`src/rtl/seq_unsigned_multiplier.sv`:
```
// Sequential shift-add unsigned multiplier: one partial product per cycle,
// with a start/done handshake that matches the sequential divider.
module seq_unsigned_multiplier #(
    parameter int WIDTH = 8
) (
    input  logic               clk,
    input  logic               rst_n,
    input  logic [WIDTH-1:0]   a,
    input  logic [WIDTH-1:0]   b,
    input  logic               start,
    output logic [2*WIDTH-1:0] res,
    output logic               done,
    output logic               busy
);

    localparam int CW = $clog2(WIDTH + 1);

    typedef enum logic [1:0] {
        IDLE,
        MUL,
        DONE
    } state_t;

    state_t             state, state_nxt;
    logic [WIDTH:0]     acc, acc_nxt;
    logic [WIDTH-1:0]   mcand, mcand_nxt;
    logic [WIDTH-1:0]   mplier, mplier_nxt;
    logic [CW-1:0]      count, count_nxt;
    logic [2*WIDTH-1:0] res_nxt;
    logic               done_nxt;
    logic [WIDTH:0]     sum;
    logic [2*WIDTH:0]   shifted;

    always_ff @(posedge clk or negedge rst_n) begin
        if (!rst_n) begin
            state  <= IDLE;
            acc    <= '0;
            mcand  <= '0;
            mplier <= '0;
            count  <= '0;
            res    <= '0;
            done   <= 1'b0;
        end else begin
            state  <= state_nxt;
            acc    <= acc_nxt;
            mcand  <= mcand_nxt;
            mplier <= mplier_nxt;
            count  <= count_nxt;
            res    <= res_nxt;
            done   <= done_nxt;
        end
    end

    // The accumulator is one bit wider than the multiplicand so the carry of
    // each partial-product add survives the shift into the product.
    always_comb begin
        state_nxt  = state;
        acc_nxt    = acc;
        mcand_nxt  = mcand;
        mplier_nxt = mplier;
        count_nxt  = count;
        res_nxt    = res;
        done_nxt   = 1'b0;
        sum        = acc + (mplier[0] ? {1'b0, mcand} : '0);
        shifted    = {sum, mplier} >> 1;

        case (state)
            IDLE: begin
                if (start) begin
                    if (a == '0 || b == '0) begin
                        res_nxt   = '0;
                        done_nxt  = 1'b1;
                        state_nxt = DONE;
                    end else begin
                        mcand_nxt  = a;
                        mplier_nxt = b;
                        acc_nxt    = '0;
                        count_nxt  = CW'(WIDTH);
                        state_nxt  = MUL;
                    end
                end
            end
            MUL: begin
                acc_nxt    = shifted[2*WIDTH:WIDTH];
                mplier_nxt = shifted[WIDTH-1:0];
                count_nxt  = count - CW'(1);
                if (count == CW'(1)) begin
                    res_nxt   = shifted[2*WIDTH-1:0];
                    done_nxt  = 1'b1;
                    state_nxt = DONE;
                end
            end
            DONE: begin
                state_nxt = IDLE;
            end
            default: begin
                state_nxt = IDLE;
            end
        endcase
    end

    assign busy = (state != IDLE);

endmodule

```
`config.mk`:
```
export PLATFORM = asap7
export DESIGN_NAME = seq_unsigned_multiplier
export DESIGN_NICKNAME = d
export VERILOG_FILES = /design/src/rtl/seq_unsigned_multiplier.sv
export SDC_FILE = /design/constraint.sdc
export NUM_CORES = 1
export LEC_CHECK = 0
export BUFFER_PORTS_ARGS = -buffer_cell BUFx2_ASAP7_75t_R
export CAP_MARGIN = 10
export CORE_MARGIN = 3
export CORE_UTILIZATION = 41
export CORNER = WC
export CTS_CLUSTER_SIZE = 30
export DETAILED_ROUTE_END_ITERATION = 8
export SYNTH_ARGS = -nofsm -noshare
export SYNTH_HDL_FRONTEND = slang
export SYNTH_SLANG_ARGS = --single-unit
```
`constraint.sdc`:
```
# times in ps, capacitances in fF
create_clock -name clk -period 1280 [get_ports clk]
set_input_delay 64 -clock clk [delete_from_list [all_inputs] [get_ports clk]]
set_output_delay 64 -clock clk [all_outputs]
set_load 1 [all_outputs]
```
# [Word-level counts from Yosys, hierarchy flattened]
# Index checks and enable logic that the tools add are counted.
[totals] regBits=48 in_bits=19 output_inout_bits=18 word_cells=48
[op_classes] n_addsub=2 eq_ne=6 muxes=22 bitwise_logic=1 n_reduce_logical=10
[ops] operator="16-bit 2-to-1 mux" n=3
[ops] operator="16-bit one-hot mux with 2 select lines" n=1
[ops] operator="8-bit 2-to-1 mux" n=3
[ops] operator="9-bit 2-to-1 mux" n=2
[ops] operator="9-bit one-hot mux with 2 select lines" n=1
[ops] operator="8-bit zero test" n=2
[ops] operator="8-bit one-hot mux with 2 select lines" n=1
[ops] operator="9-bit by 8-bit adder with 9-bit output" n=1
[ops] operator="4-bit 2-to-1 mux" n=2
[ops] operator="2-bit != test, second input constant" n=4
[ops] operator="4-bit one-hot mux with 2 select lines" n=1
[ops] operator="2-bit 2-to-1 mux" n=3
[ops] operator="3-bit AND reduction" n=2
[ops] operator="4-bit by 1-bit equality test with 1-bit output, second input constant" n=1
[ops] operator="2-bit one-hot mux with 2 select lines" n=1
[ops] operator="4-bit AND reduction" n=1
[ops] operator="2-bit nonzero test" n=2
[ops] operator="4-bit by 1-bit subtractor with 4-bit output, second input constant" n=1
[ops] operator="1-bit 2-to-1 mux" n=3
[ops] operator="2-bit by 1-bit equality test with 1-bit output, second input constant" n=1
[ops] operator="2-bit zero test" n=1
[ops] operator="1-bit one-hot mux with 2 select lines" n=1
[ops] operator="2-bit AND reduction" n=1
[ops] operator="1-bit logical OR" n=1
[ops] operator="1-bit NOT" n=1

# [Logic depth before layout (Yosys ltp)]
# Gate-level depths: netlist (run 1).
[depth] depth_word=5 ltp_mapped=10 mapped_depth_nobuf=9

# [Worst setup path before layout (run 1)]
# OpenSTA, ideal clock, no wires.
[synth_timing] path_type="register -> register" from="register mplier[0]" to="register res[15]" setup_ps=13.0 arrival_time_ps=604.1 required_time_ps=1267.0 path_slack_ps=662.9 stages_incl_launch_ff=11 n_path_buf=1 period_less_slack_ps=617.1 path_cell_list="DFFASRHQNx1 -> BUFx2 -> OR3x1 -> INVx1 -> FAx1 -> NOR3x1 -> AO221x1 -> AO32x1 -> MAJx2 -> OA211x2 -> AO221x1"
[synth_between] elab_chain_cells=4
[synth_lines] item="start, declared" line="27" rtl="logic [WIDTH-1:0] mplier, mplier_nxt;"
[synth_lines] item="start signal, assigned" line="47" rtl="mplier <= mplier_nxt;"
[synth_lines] item="8-bit 2-to-1 mux" line="64" rtl="sum = acc + (mplier[0] ? {1'b0, mcand} : '0);"
[synth_lines] item="9-bit by 8-bit adder with 9-bit output" line="64"
[synth_lines] item="16-bit 2-to-1 mux" line="87" rtl="if (count == CW'(1)) begin"
[synth_lines] item="16-bit one-hot mux with 2 select lines" line="67" rtl="case (state)"
[synth_lines] item="end signal, assigned" line="49" rtl="res <= res_nxt;"
[synth_lines] item="end, declared" line="11" rtl="output logic [2*WIDTH-1:0] res,"
# Every way passes these cells. The select of a mux whose other input is x is not followed.
# A chain may end at the register's enable or synchronous reset.

# [Worst setup path in the final report (run 1)]
# Same ends and word-level chain as after synthesis.

==> results of run 1 <==
layout by cell type (no fill, tap or decap), drive strengths merged, types with 3 or more instances in the layout:
master / instances
OR4: 5
TIEHI: 47
AO21: 16
XNOR2: 14
OAI22: 11
AO32: 7
OA211: 4
OR3: 4
NAND2: 6
OA21: 9
NOR2: 16
AO222: 7
AO221: 3
INV: 42
AND3: 10
AND2: 5
DFFASRHQN: 47
BUF: 56
OR2: 6
final timing paths:
check	startpoint	end	slack (ps)	depth (start not counted)
max	mplier[0]	res[15]	622	9
min	b[6]	mplier[6]	8	2
max reg2reg	mplier[0]	res[15]	622	9
min reg2reg	mplier[7]	res[6]	77	1
max in group asynchronous	rst_n	acc[1]	1075	4
min in group asynchronous	rst_n	res[3]	23	3
critical path: stages, from the launching register on:
cell and delay, ps:
DFFASRHQNx1 183, OR3x1 53, INVx1 22, FAx1 80, NOR3x1 51, AO221x1 59
AO32x1 59, MAJx2 47, OA211x2 55, AO221x1 47
power groups by stage:
stage               registers (mW)  logic, mW  clock network (mW)
floorplan                   0.0655     0.0807                   0
global placement            0.0704     0.0846                   0
detailed placement          0.0707     0.0852                   0
CTS                         0.0697     0.0857              0.0165
global route                0.0712     0.0903              0.0176
finish                      0.0696     0.0849              0.0161
registers in the layout, indices dropped and copies added, names as in the netlist:
signal	cells
acc	8
count	4
done	1
mcand	8
mplier	8
res	16
state	2
logic make-up after synthesis:
kind of cell	count (synthesis)	synth area share [%]
adder cells (fa/ha/maj)	3	1.23
AO/OA/AOI/OAI	68	22.9
other	1	0.116
XOR/XNOR	15	6.40
AND/OR/NAND/NOR	55	13.2
flip-flops	47	47.1
buffers and inverters	60	9.02
through the flow:
| stage | hold WS [ps] | cell area, sq um |
|---|---|---|
| after floorplan | 35.8 | 39.8 |
| after global placement | 82.7 | 42.9 |
| after detailed placement | 84.0 | 42.9 |
| after CTS | 1.63 | 44.3 |
| after global routing | 0.496 | 44.7 |
| final | 7.69 | 44.7 |
layer usage:
layer | GRT usage (%) | wire [microns] | vias to the layer above
M1 | - | - | 969
M5 | 1.43 | 39 | 0
M7 | 0 | 0 | -
M6 | 0 | 0 | 0
M4 | 2.06 | 84 | 23
M3 | 6.74 | 328 | 111
M2 | 8.92 | 327 | 1430
Yosys cell counts:
library cell  count
DFFASRHQNx1      47
INVx1            39
AO21x1           16
NOR2x1           16
BUFx2            15
XNOR2x2          13
OAI22x1          11
AND3x1           10
OA21x2            9
AO222x2           7
AO32x1            7
NAND2x1           6
OR2x2             6
AND2x2            5
OR4x1             5
OA211x2           4
OR3x1             4
AO221x1           3
BUFx3             3
AND4x1            2
BUFx6f            2
MAJx2             2
OA22x2            2
OAI21x1           2
AO22x1            1
AO31x2            1
AOI21x1           1
AOI221x1          1
FAx1              1
INVx2             1
NOR3x1            1
OA221x2           1
OA31x2            1
OA33x2            1
TIEHIx1           1
XNOR2x1           1
XOR2x2            1
what timing repair did:
action                                 4_1_cts  5_1_grt
hold buffers                                 8        6
endpoints found under the hold margin       26       13
setup buffers                                0        0
area by class of cell:
class	instances	area (sq um)
tap	68	1.98
clock inverter	3	0.481
timing repair buffer	51	3.72
clock buffer	5	0.365
sequential	47	17.8
tie	47	2.06
multi-input combinational	141	16.5
inverter	40	1.76
fill	453	43.0
==> impl_metrics.ini, run 1 <==
[critical_path]
worst-path-max-fanout = 15
worst_setup_path_end_kind = flip-flop
arrival_ps = 746
startpoint_type = flip-flop
path_class = flip-flop to flip-flop
crit_required_ps = 1368

[clock_tree]
cts.sinks = 47
h-tree-depth = 2
cts_tree = built
clk_latency_ps = 88
cts_buffer_depth = 2
cts_root_buffer = BUFx2
cts_made_buffers = 5
cts_resized = 0
clkSlewWorstSetupHoldPaths_ps = 75

[timing]
slew_violations = 0
final.min_clock_period_ps = 658
tns_ps = 0
clock_skew_ps = 12.5
rsz0062_at_grt = false
max_slew_margin_pct = 39.4
finalHoldViolCount = 0
post-route-period-util_pct = 51.4
tightest_slew_ps = 194
fmax_ghz = 1.52
finalSetupViolations = 0
setup_ws_ps = 622

[drt]
antenna_left = 0
drtIter0Drc = 66
vias = 2533
drt-wirelength-per-cell_microns = 1.94
first_pass_iters = 3
via_per_inst = 6.30
drc = 0
wirelength_microns = 778

[floorplanning]
initial_core_util_pct = 43.1
rows = 34
dieArea_sq_um = 243
coreArea_sq_um = 87.7
die-width_microns = 15.6
pin_count = 37
fp.dieH_microns = 15.6

[global_routing]
grt_pass1_vias = 2356
grt_pass1_wl_microns = 1240
grt_max_degree = 29
grt_usage_pct = 3.89
grt_overflow = 0

[yosys]
synth_area_leaders = DFFASRHQNx1 (47%), XNOR2x2 (5.5%), INVx1 (4.5%)
synth-seq-area-share_pct = 47.1
synth_largest_area_cell = DFFASRHQNx1
yosysWarnings = 1
ys_ff_latch = 47
avgSynthCellArea_sq_um = 0.152
syn_inst = 249
synth_top_area_share_pct = 47.1
synth_cell_types = 37
syn_area_sq_um = 37.8

[worst_hold_path]
hold_class = primary input to flip-flop

[finish]
utilization_pct = 51.0
fin_nets = 353
antenna_cells = 0
fin_cells = 402
area_growth_syn_to_layout_pct = 18.3
drive_gt1_share_pct = 33.8

[pwr]
p_switching_uw = 70.1
pwr-share-comb_pct = 49.8
p_sw_share_pct = 41.1
ir_drop_mv = 0.834
power_density_nw_per_um2 = 3810
p_int_uw = 100
seq_power_share_pct = 40.8
pwr-share-clk_pct = 9.5
p_leak_nw = 397
total_power_uw = 171

[place]
dp_hpwl_microns = 602
preCtsSetupSlack_ps = 633
io_buffers = 36
place.gp.congestion = 0.527
place_inst = 380

[job]
cap_viol_max_count = 0

[outcome]
outcome = finished, final reports clean
Power figures use the tool's default switching activity.
==> run 2, diff against run 1 <==
==> constraint.sdc (replaced) <==
# times in ps, capacitances in fF
create_clock -name clk -period 670 [get_ports clk]
set_input_delay 33.5 -clock clk [delete_from_list [all_inputs] [get_ports clk]]
set_output_delay 33.5 -clock clk [all_outputs]
set_load 1 [all_outputs]
==> run 2 against run 1 <==
- global-route usage about the same
- flip-flop and latch count unchanged
- first-iteration DRC count grew 73%
- sequential share of layout area down 1.0 points
- sequential power rose by 88%
- non-clock buffer count grew 19
- setup slack got worse by 540 ps
==> impl_metrics.ini, run 2 (synthesis results as in run 1) <==
[drt]
drc = 0
via_per_inst = 6.40
drt-wirelength-per-cell_microns = 1.89
vias = 2693
drtIter0Drc = 114
wirelength_microns = 795
antenna_left = 0
first_pass_iters = 4

[timing]
final.min_clock_period_ps = 584
max_slew_margin_pct = 43.5
tns_ps = 0
post-route-period-util_pct = 87.2
finalHoldViolCount = 0
rsz0062_at_grt = false
fin_hold_ws_ps = 2.72
tightest_slew_ps = 181
fmax_ghz = 1.71
slew_violations = 0
clock_skew_ps = 9.05
finalSetupViolations = 0

[finish]
antenna_cells = 0
area_growth_syn_to_layout_pct = 21.4
drive_gt1_share_pct = 37.4
regMostFlops = res
fin_nets = 372
layout_common_cells = BUFx2 (75), DFFASRHQNx1 (47), TIEHIx1 (47)
final_common_cell = BUFx2
utilization_pct = 52.3
largest_reg_flops = 16

[clock_tree]
clkSlewWorstSetupHoldPaths_ps = 73
cts_setup_buffers = 0
cts_tree = built
clk_latency_ps = 87
cts_root_buffer = BUFx2
cts_buffer_depth = 2
cts.sinks = 47
h-tree-depth = 2
cts_made_buffers = 5

[critical_path]
r2r_slack_ps = 86
startpoint_type = flip-flop
arrival_ps = 672
ff2ff_path_depth = 9
worst_setup_path_end_kind = flip-flop
reg2reg_to = res[15]
worst-path-max-fanout = 4
crit_required_ps = 757
timing.rr.start = acc[0]
path_class = flip-flop to flip-flop

[floorplanning]
die-width_microns = 15.6
fp.dieH_microns = 15.6
coreArea_sq_um = 87.7
rows = 34
pin_count = 37
initial_core_util_pct = 43.1
dieArea_sq_um = 243

[pwr]
ir_drop_mv = 1.78
pwr-share-comb_pct = 50.7
pwr-share-clk_pct = 9.5
p_leak_nw = 416
p_switching_uw = 136
p_sw_share_pct = 41.3
power_density_nw_per_um2 = 7190
p_int_uw = 194
seq_power_share_pct = 39.7

[global_routing]
grt_max_degree = 28
grt_pass1_wl_microns = 1240
grt_usage_pct = 3.84
grt_overflow = 0
grt_pass1_vias = 2355

[outcome]
outcome = finished, final reports clean

[place]
dp_hpwl_microns = 602
io_buffers = 36
place.gp.congestion = 0.527

[worst_hold_path]
hold_class = primary input to async pin

[job]
cap_viol_max_count = 0
run 2: repair_timing:
| action | in CTS | in global routing |
|---|---|---|
| hold endpoints to repair | 35 | 6 |
| hold buffers | 24 | 6 |
| resized for setup | 0 | 0 |
run 2: worst max-delay path by stage:
stage	startpoint	end	slack (ps)	cells after the start
after global placement	acc[0]	res[15]	105	9
after detailed placement	acc[0]	res[15]	94	9
after global routing	acc[0]	res[15]	66	9
after CTS	acc[0]	res[15]	85	9
final	acc[0]	res[15]	86	9
after floorplan	mplier[0]	res[15]	53	10
run 2: per-stage QoR:
stage               setup slack [ps]  power, mW  std cells  area, sq um
finish                          85.5      0.330        421         45.9
global route                    66.1      0.345        421         45.9
CTS                             85.1      0.331        415         45.5
detailed placement              94.5      0.299        383         43.1
global placement                 105      0.297        383         43.1
floorplan                       52.9      0.279        295         39.8
run 2: power by group through the flow:
stage / Clock (mW) / Sequential [mW] / Combinational [mW]
after floorplan: 0 / 0.125 / 0.154
after global placement: 0 / 0.132 / 0.165
after detailed placement: 0 / 0.133 / 0.166
after CTS: 0.0317 / 0.131 / 0.168
after global routing: 0.0337 / 0.134 / 0.177
final: 0.0314 / 0.131 / 0.168
run 2: layer usage:
metal  up-vias  global-route usage (%)  wire (microns)
M7           -                       0               0
M6           0                       0               0
M4          19                    2.09              86
M3         133                    6.71             345
M1        1007                       -               -
M2        1534                    8.75             326
M5           0                    1.38              36
run 2: worst max-delay path, cell delays in order (launching register included):
cell and delay (ps):
DFFASRHQNx1 124, OR3x1 44, INVx1 21, FAx1 78
NOR3x1 50, AO221x1 59, AO32x1 59, MAJx2 47
OA211x2 55, AO221x1 47
run 2: layout make-up:
cell class	count	area, sq um
flip-flops and latches	47	17.8
repair buffers	70	5.10
tie cells	47	2.06
clock buffers	5	0.365
well taps	68	1.98
multi-input cells	141	16.5
fillers	468	41.8
clock inverters	3	0.292
inverters	40	1.76
==> run 3, diff against run 2 <==
--- a/config.mk
+++ b/config.mk
@@ -10,6 +10,7 @@
 export CORE_MARGIN = 3
 export CORE_UTILIZATION = 41
 export CORNER = WC
+export CTS_BUF_LIST = BUFx4_ASAP7_75t_R BUFx8_ASAP7_75t_R BUFx16f_ASAP7_75t_R
 export CTS_CLUSTER_SIZE = 30
 export DETAILED_ROUTE_END_ITERATION = 8
 export SYNTH_ARGS = -nofsm -noshare
==> run 3 against run 2 <==
- routed wire length down 0.13%
- sequential power hardly changed
- via count shrank 1.4%
- first-iteration DRC count increased by 3.5%
- critical path depth is the same
- register-to-register slack better by 3 ps
- largest power group unchanged
==> impl_metrics.ini, run 3 (synthesis results as in run 1) <==
[place]
dp_hpwl_microns = 602
place.gp.congestion = 0.527
placed_cell_area_sq_um = 43.1
place_inst = 383
io_buffers = 36

[finish]
fin_cells = 414
nFillCells = 470
fin_nets = 365
largest_reg_flops = 16
regMostFlops = res
layout_common_cells = BUFx2 (63), DFFASRHQNx1 (47), TIEHIx1 (47)
final_common_cell = BUFx2
antenna_cells = 0
area_growth_syn_to_layout_pct = 20.5
drive_gt1_share_pct = 36.1
final_area_sq_um = 45.6

[floorplanning]
initial_core_util_pct = 43.1
coreArea_sq_um = 87.7
rows = 34
dieArea_sq_um = 243
die-width_microns = 15.6
pin_count = 37
fp.dieH_microns = 15.6

[critical_path]
timing.rr.start = acc[0]
ff2ff_path_depth = 9
cp_slowest_cell = DFFASRHQNx1
worst_setup_path_end_kind = flip-flop
startpoint_type = flip-flop
reg2reg_to = res[15]
worst-path-max-fanout = 4
path_delay_family = compound AO/OA/AOI/OAI gates
path_class = flip-flop to flip-flop
path_buf_inv = 1
r2r_slack_ps = 88
worst_path_most_repeated_cell = AO221x1
crit_required_ps = 751
path_cells = OR3x1 -> INVx1 -> FAx1 -> NOR3x1 -> AO221x1 -> AO32x1 -> MAJx2 -> OA211x2 -> AO221x1
max_stage_delay_ps = 116
arrival_ps = 662

[job]
cap_viol_max_count = 0

[global_routing]
grt_overflow = 0
grt_pass1_vias = 2351
grt_usage_pct = 3.85
grt_max_degree = 28
grt_pass1_wl_microns = 1240

[pwr]
pwr-share-comb_pct = 50.0
pwr-share-clk_pct = 10.7
p_switching_uw = 136
seq_power_share_pct = 39.3
p_sw_share_pct = 40.7
ir_drop_mv = 1.67
p_leak_nw = 413
power_density_nw_per_um2 = 7320
p_int_uw = 198

[timing]
finalHoldViolCount = 0
max_slew_margin_pct = 44.3
tightest_slew_ps = 178
post-route-period-util_pct = 86.8
tns_ps = 0
finalSetupViolations = 0
fmax_ghz = 1.72
clock_skew_ps = 5.84
slew_violations = 0
rsz0062_at_grt = false
final.min_clock_period_ps = 582

[drt]
antenna_left = 0
via_per_inst = 6.41
drc = 0
drt-wirelength-per-cell_microns = 1.92
first_pass_iters = 4
drtIter0Drc = 118
wirelength_microns = 794
vias = 2655

[clock_tree]
cts_buffer_depth = 2
clkSlewWorstSetupHoldPaths_ps = 43
cts_made_buffers = 5
cts_root_buffer = BUFx4
cts_tree = built
h-tree-depth = 2
cts_setup_buffers = 0
clk_latency_ps = 84
cts.sinks = 47

[outcome]
outcome = finished, final reports clean

[worst_hold_path]
hold_class = primary input to flip-flop
worstHoldEndpoint = mcand[4]
worstHoldStart = a[4]
whs_path_depth = 3
## run 3: cell count changes in the layout (fill, tap and decap cells not counted), sizes merged
cell  before  now
BUF       75   68
## run 3: worst register-to-register path: cells and delay by family (launching register included)
family	cells	stage delay, ps
buffers and inverters	1	21
adders and majority gates	2	126
AOI/OAI and AO/OA	4	220
DFF	1	116
and+or+nand+nor	2	94
## run 3: layer usage
layer / vias to the layer above / global-route usage (%) / routed length, microns / share of wire [%]
M4: 25 / 2.09 / 87 / 11
M1: 993 / - / - / -
M3: 134 / 6.73 / 349 / 44
M7: - / 0 / 0 / 0
M5: 2 / 1.38 / 35 / 4.4
M2: 1501 / 8.76 / 321 / 40
M6: 0 / 0 / 0 / 0
## run 3: through the flow
step	total power, mW	hold slack, ps	worst slack [ps]	util [%]
after floorplan	0.279	5.25	52.9	-
after global placement	0.297	63.5	105	49.1
after detailed placement	0.299	63.2	94.5	49.1
after CTS	0.335	0.450	88.9	51.7
after global routing	0.349	1.47	69.8	51.9
final	0.334	2.23	88.4	51.9
## run 3: timing repair
| item | CTS | global route |
|---|---|---|
| gates resized for setup | 0 | 0 |
| endpoints found under the hold margin | 35 | 3 |
| hold buffers | 20 | 3 |
## run 3: worst max path at each step
stage | from | slack (ps) | end | cells past startpoint
after floorplan | mplier[0] | 53 | res[15] | 10
after global placement | acc[0] | 105 | res[15] | 9
after CTS | acc[0] | 89 | res[15] | 9
after global routing | acc[0] | 70 | res[15] | 9
final | acc[0] | 88 | res[15] | 9
after detailed placement | acc[0] | 94 | res[15] | 9
## run 3: cell type report
type	instances	area [sq um]	share of cell area, %
clock inverters	3	0.292	0.640
clock buffers	5	0.510	1.12
tie cells	47	2.06	4.51
inverters	40	1.76	3.87
repair buffers	63	4.59	10.1
well taps	68	1.98	4.35
multi-input cells	141	16.5	36.3
flip-flops and latches	47	17.8	39.1
## run 3: power by group through the flow
stage          clock network, mW  registers [mW]  logic [mW]
3_5_place_dp                   0           0.133       0.166
6_report                  0.0358           0.131       0.167
2_1_floorplan                  0           0.125       0.154
4_1_cts                   0.0361           0.131       0.168
5_1_grt                   0.0382           0.134       0.177
3_3_place_gp                   0           0.132       0.165
